## src/rtl/mux_nto1_pipe.sv

```systemverilog
// mux_nto1_pipe
//   N-to-1 word selector feeding a two-entry skid buffer with valid/ready
//   handshakes on both sides. The select is resolved when a word is
//   accepted, so the buffer stores the chosen word and the select that
//   was actually used.
//
// Ports
//   clk        rising-edge clock
//   rst_n      asynchronous active-low reset
//   in_data    NUM_IN packed words; input i is in_data[i*WIDTH +: WIDTH]
//   sel        input select, sampled together with in_data
//   in_valid   upstream offers in_data/sel
//   in_ready   registered; high whenever the buffer is not full
//   out_data   oldest buffered word
//   out_sel    effective (clamped) select of that word
//   out_valid  buffer holds at least one word
//   out_ready  downstream accepts out_data this cycle
//   sel_err    sticky: an out-of-range select was accepted
//   clr_err    synchronous clear of sel_err (an error on the same edge wins)
//   xfer_cnt   wrapping count of completed output transfers
module mux_nto1_pipe #(
  parameter int WIDTH  = 32,
  parameter int NUM_IN = 3,
  parameter int SEL_W  = 2
) (
  input  logic                    clk,
  input  logic                    rst_n,
  input  logic [WIDTH*NUM_IN-1:0] in_data,
  input  logic [SEL_W-1:0]        sel,
  input  logic                    in_valid,
  output logic                    in_ready,
  output logic [WIDTH-1:0]        out_data,
  output logic [SEL_W-1:0]        out_sel,
  output logic                    out_valid,
  input  logic                    out_ready,
  output logic                    sel_err,
  input  logic                    clr_err,
  output logic [15:0]             xfer_cnt
);

  typedef enum logic [1:0] {
    EMPTY = 2'd0,
    ONE   = 2'd1,
    FULL  = 2'd2
  } state_e;

  localparam logic [SEL_W-1:0] LAST_SEL = SEL_W'(NUM_IN - 1);

  state_e              state_q, state_d;
  logic                in_ready_q, in_ready_d;
  logic [WIDTH-1:0]    head_data_q, head_data_d;
  logic [SEL_W-1:0]    head_sel_q, head_sel_d;
  logic [WIDTH-1:0]    tail_data_q, tail_data_d;
  logic [SEL_W-1:0]    tail_sel_q, tail_sel_d;
  logic                sel_err_q, sel_err_d;
  logic [15:0]         xfer_cnt_q, xfer_cnt_d;

  logic [WIDTH-1:0]    words [NUM_IN];
  logic                sel_oor;
  logic [SEL_W-1:0]    eff_sel;
  logic [WIDTH-1:0]    sel_word;
  logic                accept;
  logic                xfer;

  // Unpack the flat input bus into one word per input.
  genvar gi;
  generate
    for (gi = 0; gi < NUM_IN; gi++) begin : g_unpack
      assign words[gi] = in_data[gi*WIDTH +: WIDTH];
    end
  endgenerate

  // Out-of-range selects (possible when NUM_IN is not a power of two)
  // are clamped to the last input.
  assign sel_oor = (sel > LAST_SEL);
  assign eff_sel = sel_oor ? LAST_SEL : sel;

  always_comb begin
    sel_word = '0;
    for (int i = 0; i < NUM_IN; i++) begin
      if (eff_sel == SEL_W'(i)) begin
        sel_word = words[i];
      end
    end
  end

  assign out_valid = (state_q != EMPTY);
  assign accept    = in_valid && in_ready_q;
  assign xfer      = out_valid && out_ready;

  always_comb begin
    state_d     = state_q;
    head_data_d = head_data_q;
    head_sel_d  = head_sel_q;
    tail_data_d = tail_data_q;
    tail_sel_d  = tail_sel_q;

    unique case (state_q)
      EMPTY: begin
        if (accept) begin
          state_d     = ONE;
          head_data_d = sel_word;
          head_sel_d  = eff_sel;
        end
      end
      ONE: begin
        if (accept && xfer) begin
          // Head leaves and the new word replaces it: no bubble.
          head_data_d = sel_word;
          head_sel_d  = eff_sel;
        end else if (accept) begin
          state_d     = FULL;
          tail_data_d = sel_word;
          tail_sel_d  = eff_sel;
        end else if (xfer) begin
          state_d = EMPTY;
        end
      end
      FULL: begin
        // in_ready is low here, so only a transfer can happen.
        if (xfer) begin
          state_d     = ONE;
          head_data_d = tail_data_q;
          head_sel_d  = tail_sel_q;
        end
      end
      default: begin
        state_d = EMPTY;
      end
    endcase

    // Registered ready derived from the next state keeps out_ready off any
    // combinational path to in_ready.
    in_ready_d = (state_d != FULL);

    sel_err_d = sel_err_q;
    if (accept && sel_oor) begin
      sel_err_d = 1'b1;
    end else if (clr_err) begin
      sel_err_d = 1'b0;
    end

    xfer_cnt_d = xfer ? (xfer_cnt_q + 16'd1) : xfer_cnt_q;
  end

  always_ff @(posedge clk or negedge rst_n) begin
    if (!rst_n) begin
      state_q     <= EMPTY;
      in_ready_q  <= 1'b0;
      head_data_q <= '0;
      head_sel_q  <= '0;
      tail_data_q <= '0;
      tail_sel_q  <= '0;
      sel_err_q   <= 1'b0;
      xfer_cnt_q  <= '0;
    end else begin
      state_q     <= state_d;
      in_ready_q  <= in_ready_d;
      head_data_q <= head_data_d;
      head_sel_q  <= head_sel_d;
      tail_data_q <= tail_data_d;
      tail_sel_q  <= tail_sel_d;
      sel_err_q   <= sel_err_d;
      xfer_cnt_q  <= xfer_cnt_d;
    end
  end

  assign in_ready = in_ready_q;
  assign out_data = head_data_q;
  assign out_sel  = head_sel_q;
  assign sel_err  = sel_err_q;
  assign xfer_cnt = xfer_cnt_q;

endmodule

```

## config.mk

```make
export PLATFORM = ihp-sg13g2
export DESIGN_NAME = mux_nto1_pipe
export DESIGN_NICKNAME = d
export VERILOG_FILES = /design/src/rtl/mux_nto1_pipe.sv
export SDC_FILE = /design/constraint.sdc
export NUM_CORES = 1
export LEC_CHECK = 0
export BUFFER_PORTS_ARGS = -buffer_cell sg13g2_buf_1
export CORE_UTILIZATION = 46
export DETAILED_ROUTE_END_ITERATION = 6
export GPL_TIMING_DRIVEN = 0
export MAX_ROUTING_LAYER = Metal4
export PLACE_DENSITY = 0.77
export SYNTH_ARGS = -nofsm -noshare
export SYNTH_HDL_FRONTEND = slang
export SYNTH_SLANG_ARGS = --single-unit
```

## constraint.sdc

```tcl
create_clock -name clk -period 1.28 [get_ports clk]
set_input_delay 0.192 -clock clk [delete_from_list [all_inputs] [get_ports clk]]
set_output_delay 0.192 -clock clk [all_outputs]
set_load 0.01 [all_outputs]
```

==> flow_metrics.env, run 1 <==
export IMPL_cts_htree_levels=4
export IMPL_placementRows=34
export IMPL_initial_utilization=0.480
export IMPL_syn_area_per_cell_sq_um=20.1
export IMPL_pwr_share_clk=0.174
export IMPL_worstPathArrival_ns=1.40
export IMPL_metal4_length_um=414
export IMPL_post_synth_top_count_cell="mux2_1"
export IMPL_final_cells=631
export IMPL_fin_skew_ns=0.00217
export IMPL_finalHoldViolCount=0
export IMPL_grt_overflow=0
export IMPL_track_usage=0.124
export IMPL_cts_buffers=17
export IMPL_synth_top_area_share=0.526
export IMPL_highest_layer="Metal4"
export IMPL_max_clock_freq_mhz=840
export IMPL_power_mw=9.64
export IMPL_vias=3646
export IMPL_pwr_share_seq=0.589
export IMPL_synth_flop_cell="dfrbpq_1"
export IMPL_antennaDiodeCount=0
export IMPL_worst_r2r_path_depth=6
export IMPL_wl_metal2_mm=10.4
export IMPL_p_sw_mw=2.22
export IMPL_synth_area_sq_um=8190
export IMPL_fin_nets=728
export IMPL_port_buffers=153
export IMPL_holdPathStages=3
export IMPL_slew_headroom=0.892
export IMPL_min_period_over_period=0.930
export IMPL_post_route_util=0.595
export IMPL_critPathCaptureType="flip-flop"
export IMPL_path_class="reg2reg"
export IMPL_synthTopCellsByCount="102 x mux2_1, 88 x dfrbpq_1, 33 x a21oi_1"
export IMPL_grt_max_degree=17
export IMPL_routed_wl_mm=18.6
export IMPL_clock_path_buffers=2
export IMPL_num_io_pins=156
export IMPL_ys_ff_latch=88
export IMPL_antenna_found_initial=0
export IMPL_hp_class="in2reg"
export IMPL_drt_first_pass_iters=4
export IMPL_yosys_warnings=1
export IMPL_p_int_mw=7.41
export IMPL_clk_latency_ns=0.33
export IMPL_period_needed_ns=1.19
export IMPL_syn_nets=510
export IMPL_route_metal3_wl_mm=7.87
export IMPL_cts_sinks=88
export IMPL_p_per_area_nw_per_um2=948
export IMPL_worst_pin_slew_ns=0.271
export IMPL_ant_nets=0
export IMPL_yosys_area_top_type="dfrbpq_1"
export IMPL_cts_tree="built"
export IMPL_drv_fanout=1
export IMPL_die_x_um=168
export IMPL_cp_start_kind="flip-flop"
export IMPL_p_comb_frac=0.237
export IMPL_synth_distinct_cells=27
export IMPL_swShare=0.231
export IMPL_yosys_top_cells_area="dfrbpq_1 53%, mux2_1 23%, a21oi_1 3.7%"
export IMPL_hpwl_mm=15.1
export IMPL_viasPerCell=5.78
export IMPL_critPathRequiredTime_ns=1.49
export IMPL_ir_drop_uv=12200
export IMPL_design_area_sq_um=10200
export IMPL_outcome="complete, but fails checks"
export IMPL_setup_tns_ns=0
export IMPL_violations="max-fanout violations"
export IMPL_routedWlPerCell_um=29.5
export IMPL_drive_gt1_frac=0.0935
export IMPL_p_leak_nw=487
export IMPL_drv_slew=0
export IMPL_routabilityCongestion=0.713
export IMPL_critPathMaxFanout=8
export IMPL_drv_cap=0
export IMPL_grt_pass1_vias=3910
export IMPL_coreArea_sq_um=17100
export IMPL_tapCellCount=0
export IMPL_die_area_sq_um=28400
export IMPL_place_area_sq_um=9590
export IMPL_ys_seq_area_frac=0.526
export IMPL_cts_root_buf="buf_4"
export IMPL_drc_errors=0
export IMPL_die_y_um=168
export IMPL_syn_to_final_growth_pct=24.1
export IMPL_grt_pass1_wl_mm=27.9
export IMPL_setup_viol=0
export IMPL_clkSlewWorstSetupHoldPaths_ns=0.04
export IMPL_drt_initial_drc_count=153
export IMPL_placedCellCount=599
export IMPL_synthCells=407
[layer usage]
| metal | GRT usage | vias to the layer above |
|---|---|---|
| Metal3 | 0.132 | 55 |
| Metal1 | - | 1913 |
| Metal2 | 0.235 | 1678 |
| Metal4 | 0.00112 | 0 |
| Metal5 | - | - |
[cell type report]
| type | instances | area, sq um |
|---|---|---|
| Fill cell | 935 | 6920 |
| Sequential cell | 88 | 4320 |
| Multi-Input combinational cell | 265 | 3450 |
| Timing Repair Buffer | 199 | 1520 |
| Clock buffer | 17 | 392 |
| Buffer | 28 | 305 |
| Inverter | 26 | 142 |
| Clock inverter | 8 | 43.5 |
[sequential cells by signal, indices dropped and copies added, names as in the netlist]
register and count:
in_ready 1, out_data 32, state_q 2, xfer_cnt 16, sel_err 1, tail_sel_q 2
tail_data_q 32, out_sel 2
[stage by stage]
step	setup WS (ns)	hold WS (ns)
CTS	0.0206	0.0684
global placement	-1.20	0.266
floorplan	0.251	0.273
finish	0.0902	0.0864
global route	-0.0103	0.0717
detailed placement	-0.346	0.267
[logic make-up after synthesis]
logic type	synth area share
AOI/OAI and AO/OA	0.0642
muxes	0.226
DFF	0.526
and+or+nand+nor	0.101
buffers and inverters	0.0545
xor gates and xnor gates	0.0283
[cells in the final DEF (no fill, tap or decap)]
cell type / synthesis / final
a21oi_1: 33 / 33
and2_1: 3 / 3
and3_1: 1 / 1
and4_1: 3 / 3
buf_1: 7 / 193
buf_2: 16 / 23
buf_4: 1 / 5
buf_8: 4 / 22
dfrbpq_1: 88 / 84
dfrbpq_2: 0 / 4
dlygate4sd3_1: 0 / 1
inv_1: 26 / 34
mux2_1: 102 / 102
nand2_1: 6 / 6
nand2_2: 1 / 1
nand3_1: 4 / 4
nand3b_1: 1 / 1
nand4_1: 4 / 4
nor2_1: 13 / 13
nor2_2: 2 / 2
nor2b_1: 2 / 2
nor3_1: 21 / 21
nor4_2: 1 / 2
o21ai_1: 25 / 25
or2_1: 25 / 25
or3_1: 1 / 1
xnor2_1: 11 / 11
xor2_1: 5 / 5
[critical path: stages (launching register included)]
cell and delay [ns]:
dfrbpq_1 0.21, nand4_1 0.19, nor4_2 0.18, buf_8 0.12
buf_4 0.10, and4_1 0.17, xor2_1 0.09
[power groups by stage]
stage | Combinational, mW | Clock (mW) | Sequential, mW
global route | 2.54 | 1.81 | 5.76
finish | 2.29 | 1.68 | 5.68
global placement | 2.10 | 0 | 5.67
floorplan | 1.26 | 0 | 5.73
CTS | 2.30 | 1.70 | 5.67
detailed placement | 2.24 | 0 | 5.70
[repair_timing]
action	in CTS	in global routing
gates resized for setup	7	14
pin swaps	2	4
setup endpoints to repair	34	47
endpoints found under the hold margin	1	0
setup buffers	3	3
hold buffers	1	0
[worst paths after layout]
check	startpoint	to	slack [ns]
setup reg to reg	xfer_cnt[4]$_DFFE_PN0P_	xfer_cnt[15]$_DFFE_PN0P_	0.09
max in group asynchronous	rst_n	tail_data_q[16]$_DFFE_PN0P_	0.40
hold / removal	in_valid	sel_err$_DFFE_PN0P_	0.09
hold reg to reg	xfer_cnt[15]$_DFFE_PN0P_	xfer_cnt[15]$_DFFE_PN0P_	0.27
setup / recovery	xfer_cnt[4]$_DFFE_PN0P_	xfer_cnt[15]$_DFFE_PN0P_	0.09
min in group asynchronous	rst_n	xfer_cnt[15]$_DFFE_PN0P_	0.27
Note: power is estimated with default switching activity, not from simulation.
==> inputs of run 2 (changes only) <==
--- a/config.mk
+++ b/config.mk
@@ -5,12 +5,13 @@
 export SDC_FILE = /design/constraint.sdc
 export NUM_CORES = 1
 export LEC_CHECK = 0
-export BUFFER_PORTS_ARGS = -buffer_cell sg13g2_buf_1
+export CORE_MARGIN = 17
 export CORE_UTILIZATION = 46
 export DETAILED_ROUTE_END_ITERATION = 6
+export DONT_BUFFER_PORTS = 1
 export GPL_TIMING_DRIVEN = 0
 export MAX_ROUTING_LAYER = Metal4
-export PLACE_DENSITY = 0.77
+export PLACE_DENSITY = 0.67
 export SYNTH_ARGS = -nofsm -noshare
 export SYNTH_HDL_FRONTEND = slang
 export SYNTH_SLANG_ARGS = --single-unit
==> constraint.sdc (replaced) <==
create_clock -name clk -period 1.28 [get_ports clk]
set_input_delay 0.256 -clock clk [delete_from_list [all_inputs] [get_ports clk]]
set_output_delay 0.256 -clock clk [all_outputs]
set_load 0.01 [all_outputs]
==> run 2 against run 1 <==
Effect of this change:
- hold slack got worse by 0.066 ns
- total power decreased by 4.0%
- the flow still finishes with violations (max-fanout violations)
- combinational power decreased by 27%
- critical endpoint is now tail_sel_q[1]$_DFFE_PN0P_
- final cell count decreased by 26%
- count of clock-buffer cells in the layout unchanged
- largest power group unchanged
- fmax decreased by 1.4%
- routed wire length decreased by 9.0%
- sequential cell count unchanged
- worst setup slack got worse by 0.018 ns
- highest routed layer unchanged
- sequential share of layout area increased by 5.6 points
- first-iteration DRC count decreased by 22%
==> flow_metrics.env, run 2 (synthesis gave the netlist of run 1 again) <==
export IMPL_route_metal3_wl_mm=7.75
export IMPL_clkSlewWorstSetupHoldPaths_ns=0.04
export IMPL_tapCellCount=0
export IMPL_num_io_pins=156
export IMPL_power_mw=9.25
export IMPL_grt_pass1_wl_mm=25.4
export IMPL_placedCellCount=430
export IMPL_hpwl_mm=12.8
export IMPL_hp_class="in2async"
export IMPL_drive_gt1_frac=0.118
export IMPL_critPathCapture="tail_sel_q[1]$_DFFE_PN0P_"
export IMPL_placementRows=34
export IMPL_die_area_sq_um=28000
export IMPL_ir_drop_uv=11500
export IMPL_drv_slew=0
export IMPL_grt_pass1_vias=3290
export IMPL_pwr_share_clk=0.182
export IMPL_viasPerCell=6.48
export IMPL_p_per_area_nw_per_um2=1030
export IMPL_cts_sinks=88
export IMPL_max_clock_freq_mhz=828
export IMPL_cp_start_kind="flip-flop"
export IMPL_fin_nets=562
export IMPL_syn_to_final_growth_pct=9.41
export IMPL_cts_buffers=17
export IMPL_cts_htree_levels=4
export IMPL_r2r_start="state_q[0]$_DFF_PN0_"
export IMPL_initial_utilization=0.480
export IMPL_coreArea_sq_um=17100
export IMPL_grt_overflow=0
export IMPL_outcome="complete, but fails checks"
export IMPL_vias=3015
export IMPL_critPathRequiredTime_ns=1.50
export IMPL_metal4_length_um=119
export IMPL_routabilityCongestion=0.731
export IMPL_drv_cap=0
export IMPL_drc_errors=0
export IMPL_layout_commonest_cell="mux2_1"
export IMPL_period_needed_ns=1.21
export IMPL_highest_layer="Metal4"
export IMPL_ant_nets=0
export IMPL_fillers=935
export IMPL_swShare=0.223
export IMPL_routedWlPerCell_um=36.5
export IMPL_cts_tree="built"
export IMPL_min_period_over_period=0.943
export IMPL_die_x_um=167
export IMPL_rrSetupSlack_ns=0.07
export IMPL_layout_common_cells="102 x mux2_1, 87 x dfrbpq_1, 34 x inv_1"
export IMPL_clock_path_buffers=2
export IMPL_antennaDiodeCount=0
export IMPL_critPathLaunch="state_q[0]$_DFF_PN0_"
export IMPL_post_route_util=0.525
export IMPL_setup_tns_ns=0
export IMPL_die_y_um=167
export IMPL_pwr_share_seq=0.637
export IMPL_fin_skew_ns=0.00327
export IMPL_drt_initial_drc_count=119
export IMPL_wl_metal2_mm=9.09
export IMPL_p_leak_nw=566
export IMPL_violations="max-fanout violations"
export IMPL_slew_headroom=0.885
export IMPL_antenna_found_initial=0
export IMPL_p_sw_mw=2.07
export IMPL_final_cells=465
export IMPL_drt_first_pass_iters=4
export IMPL_port_buffers=0
export IMPL_p_comb_frac=0.181
export IMPL_clk_latency_ns=0.33
export IMPL_critPathMaxFanout=8
export IMPL_cts_root_buf="buf_4"
export IMPL_setup_ws_ns=0.0727
export IMPL_drv_fanout=1
export IMPL_preCtsSetupSlack_ns=-0.352
export IMPL_worst_r2r_path_depth=7
export IMPL_critPathCaptureType="flip-flop"
export IMPL_r2r_end="tail_sel_q[1]$_DFFE_PN0P_"
export IMPL_worst_pin_slew_ns=0.289
export IMPL_setup_viol=0
export IMPL_track_usage=0.114
export IMPL_finalHoldViolCount=0
export IMPL_worstPathArrival_ns=1.42
export IMPL_path_class="reg2reg"
export IMPL_routed_wl_mm=17.0
export IMPL_p_int_mw=7.19
export IMPL_grt_max_degree=89
## run 2: changes by cell type in the layout (fill, tap and decap cells not counted)
cell,change
buf_1,-165
dfrbpq_1,+3
dfrbpq_2,-3
buf_2,-2
dlygate4sd3_1,+1
or2_1,-1
or2_2,+1
## run 2: metrics by stage
| step | instance area (sq um) | hold WS (ns) |
|---|---|---|
| detailed placement | 8360 | 0.293 |
| global placement | 8190 | 0.292 |
| CTS | 8860 | 0.0157 |
| floorplan | 8190 | 0.281 |
| global route | 8960 | 0.0440 |
| finish | 8960 | 0.0203 |
## run 2: worst min-delay path by stage
stage | cells past startpoint | endpoint | startpoint
6_report | 0 | out_data[29]$_DFFE_PN0P_ | rst_n
5_1_grt | 0 | tail_data_q[29]$_DFFE_PN0P_ | rst_n
4_1_cts | 2 | sel_err$_DFFE_PN0P_ | in_valid
3_5_place_dp | 2 | out_data[6]$_DFFE_PN0P_ | tail_data_q[6]$_DFFE_PN0P_
3_3_place_gp | 2 | out_data[4]$_DFFE_PN0P_ | tail_data_q[4]$_DFFE_PN0P_
2_1_floorplan | 1 | xfer_cnt[15]$_DFFE_PN0P_ | xfer_cnt[15]$_DFFE_PN0P_
## run 2: metal layers
layer | up-vias | GRT usage
Metal1 | 1588 | -
Metal5 | - | -
Metal2 | 1403 | 0.204
Metal4 | 0 | 0
Metal3 | 24 | 0.132
## run 2: critical path, stage by stage, from the launching register on
cell	delay, ns
dfrbpq_1	0.22
inv_1	0.07
nor4_2	0.16
buf_2	0.11
buf_4	0.12
buf_2	0.13
buf_8	0.11
mux2_1	0.16
## run 2: layout make-up
class                           instances  area (sq um)  share of cell area
Clock inverter                          8          43.5             0.00486
Sequential cell                        88          4310               0.481
Multi-Input combinational cell        265          3450               0.385
Timing Repair Buffer                   33           321              0.0358
Inverter                               26           142              0.0158
Clock buffer                           17           392              0.0437
Buffer                                 28           305              0.0340
## run 2: timing repair
item | CTS | global route
pin swaps | 3 | 2
hold endpoints to repair | 1 | 1
hold buffers | 1 | 1
endpoints found under the setup margin | 53 | 49
setup buffers | 3 | 5
cloned | 0 | 0
resized for setup | 9 | 11
## run 2: power groups by stage
stage,combinational (mW),sequential (mW),clock (mW)
after global routing,1.88,6.01,1.84
after CTS,1.63,5.93,1.72
after global placement,1.49,5.94,0
after detailed placement,1.59,5.96,0
after floorplan,1.26,5.73,0
final,1.68,5.89,1.68
==> inputs of run 3 (changes only) <==
--- a/config.mk
+++ b/config.mk
@@ -11,7 +11,7 @@
 export DONT_BUFFER_PORTS = 1
 export GPL_TIMING_DRIVEN = 0
 export MAX_ROUTING_LAYER = Metal4
-export PLACE_DENSITY = 0.67
+export PLACE_DENSITY = 0.72
 export SYNTH_ARGS = -nofsm -noshare
 export SYNTH_HDL_FRONTEND = slang
 export SYNTH_SLANG_ARGS = --single-unit
==> run 3 against run 2 <==
Effect of this change:
- the run still ends with max-fanout violations unresolved
- largest power group unchanged
- highest routed layer unchanged
- hold slack hardly changed
- final cell count rose by 0.43%
- sequential share of layout area decreased by 0.10 points
- total power is 0.78% higher
==> flow_metrics.env, run 3 (synthesis gave the netlist of run 1 again) <==
export IMPL_outcome="complete, but fails checks"
export IMPL_violations="max-fanout violations"
export IMPL_die_x_um=167
export IMPL_routedWlPerCell_um=36.5
export IMPL_critPathCaptureType="flip-flop"
export IMPL_placementRows=34
export IMPL_p_comb_frac=0.185
export IMPL_final_cells=467
export IMPL_p_int_mw=7.22
export IMPL_cts_buffers=17
export IMPL_vias=3017
export IMPL_worst_pin_slew_ns=0.291
export IMPL_setup_viol=0
export IMPL_initial_utilization=0.480
export IMPL_grt_overflow=0
export IMPL_grt_pass1_vias=3281
export IMPL_max_clock_freq_mhz=823
export IMPL_place_area_sq_um=8360
export IMPL_layout_common_cells="102 x mux2_1, 83 x dfrbpq_1, 34 x inv_1"
export IMPL_cts_htree_levels=4
export IMPL_drt_first_pass_iters=4
export IMPL_antenna_found_initial=0
export IMPL_layout_commonest_cell="mux2_1"
export IMPL_drive_gt1_frac=0.133
export IMPL_whs_ns=0.0201
export IMPL_path_class="reg2reg"
export IMPL_seqCellArea_sq_um=4320
export IMPL_drv_slew=0
export IMPL_fin_skew_ns=0.00450
export IMPL_drv_fanout=1
export IMPL_pwr_share_seq=0.635
export IMPL_p_per_area_nw_per_um2=1040
export IMPL_hpwl_mm=13.0
export IMPL_viasPerCell=6.46
export IMPL_cts_root_buf="buf_4"
export IMPL_track_usage=0.113
export IMPL_clkSlewWorstSetupHoldPaths_ns=0.04
export IMPL_ant_nets=0
export IMPL_coreArea_sq_um=17100
export IMPL_swShare=0.226
export IMPL_critPathMaxFanout=8
export IMPL_drc_errors=0
export IMPL_min_period_over_period=0.950
export IMPL_cts_tree="built"
export IMPL_worstPathArrival_ns=1.42
export IMPL_routabilityCongestion=0.710
export IMPL_port_buffers=0
export IMPL_tapCellCount=0
export IMPL_drt_initial_drc_count=107
export IMPL_finalHoldViolCount=0
export IMPL_ir_drop_uv=10400
export IMPL_clock_path_buffers=2
export IMPL_rsz0062_at_grt="true"
export IMPL_routed_wl_mm=17.0
export IMPL_hp_class="in2async"
export IMPL_fillers=946
export IMPL_num_io_pins=156
export IMPL_multi_input_area_sq_um=3450
export IMPL_fin_nets=564
export IMPL_p_sw_mw=2.10
export IMPL_antennaDiodeCount=0
export IMPL_slew_headroom=0.884
export IMPL_cts_sinks=88
export IMPL_cp_start_kind="flip-flop"
export IMPL_die_area_sq_um=28000
export IMPL_drv_cap=0
export IMPL_grt_max_degree=89
export IMPL_syn_to_final_growth_pct=9.83
export IMPL_post_route_util=0.527
export IMPL_critPathRequiredTime_ns=1.49
export IMPL_design_area_sq_um=9000
export IMPL_die_y_um=167
export IMPL_placedCellCount=430
export IMPL_pwr_share_clk=0.180
export IMPL_period_needed_ns=1.22
export IMPL_p_leak_nw=560
export IMPL_clk_latency_ns=0.34
export IMPL_grt_pass1_wl_mm=25.1
==> run 3: changes by cell type in the layout (fill, tap and decap cells not counted), moves of 2 or more <==
cell	previous run	this run
a21oi_1	33	31
a21oi_2	0	2
buf_2	21	23
dfrbpq_1	87	83
dfrbpq_2	1	5
==> run 3: repair_timing <==
item,CTS,global route
gates resized for setup,12,13
hold buffers,1,1
pin swaps,5,5
setup buffers,8,3
setup endpoints to repair,43,51
endpoints found under the hold margin,1,1
==> run 3: path summary, 6_finish.rpt <==
check	startpoint	endpoint	slack, ns	cells after the start
worst max register to register	state_q[1]$_DFF_PN0_	out_data[11]$_DFFE_PN0P_	0.06	8
worst max-delay path	state_q[1]$_DFF_PN0_	out_data[11]$_DFFE_PN0P_	0.06	8
worst min-delay path	rst_n	out_data[30]$_DFFE_PN0P_	0.02	0
max in group asynchronous	rst_n	tail_data_q[12]$_DFFE_PN0P_	1.20	0
worst min register to register	tail_data_q[7]$_DFFE_PN0P_	out_data[7]$_DFFE_PN0P_	0.31	2
min in group clk	out_ready	in_ready$_DFF_PN0_	0.07	2
==> run 3: layer usage <==
metal	wire length, um	track usage	part of all wire
Metal2	9500	0.210	0.56
Metal3	7460	0.126	0.44
Metal4	72	0	0.0042
Metal5	0	-	0
==> run 3: power groups by stage <==
| stage | logic (mW) | registers (mW) | clock network [mW] |
|---|---|---|---|
| after floorplan | 1.26 | 5.73 | 0 |
| after global placement | 1.49 | 5.94 | 0 |
| after detailed placement | 1.60 | 5.97 | 0 |
| after CTS | 1.69 | 5.95 | 1.71 |
| after global routing | 1.92 | 6.02 | 1.82 |
| final | 1.73 | 5.92 | 1.68 |
==> run 3: final cells by class <==
type | count | share of cell area
clock buffer | 17 | 0.0435
timing repair buffer | 35 | 0.0387
inverter | 26 | 0.0157
sequential | 88 | 0.480
multi-input combinational | 265 | 0.383
buffer | 28 | 0.0339
clock inverter | 8 | 0.00484
==> run 3: stage by stage <==
stage	worst slack, ns	TNS (ns)	power (mW)
floorplan	0.232	0	6.99
global placement	0.0348	0	7.43
detailed placement	-0.325	-13.53	7.57
CTS	0.00668	0	9.35
global route	-0.00176	-0.00377	9.76
finish	0.0646	0	9.33
==> run 3: critical path, stage by stage, from the launching register on <==
cell and delay (ns):
dfrbpq_2 0.19, buf_8 0.08, or2_2 0.15, o21ai_1 0.19
nor2_2 0.13, buf_8 0.10, buf_8 0.07, buf_4 0.10
a21oi_1 0.08
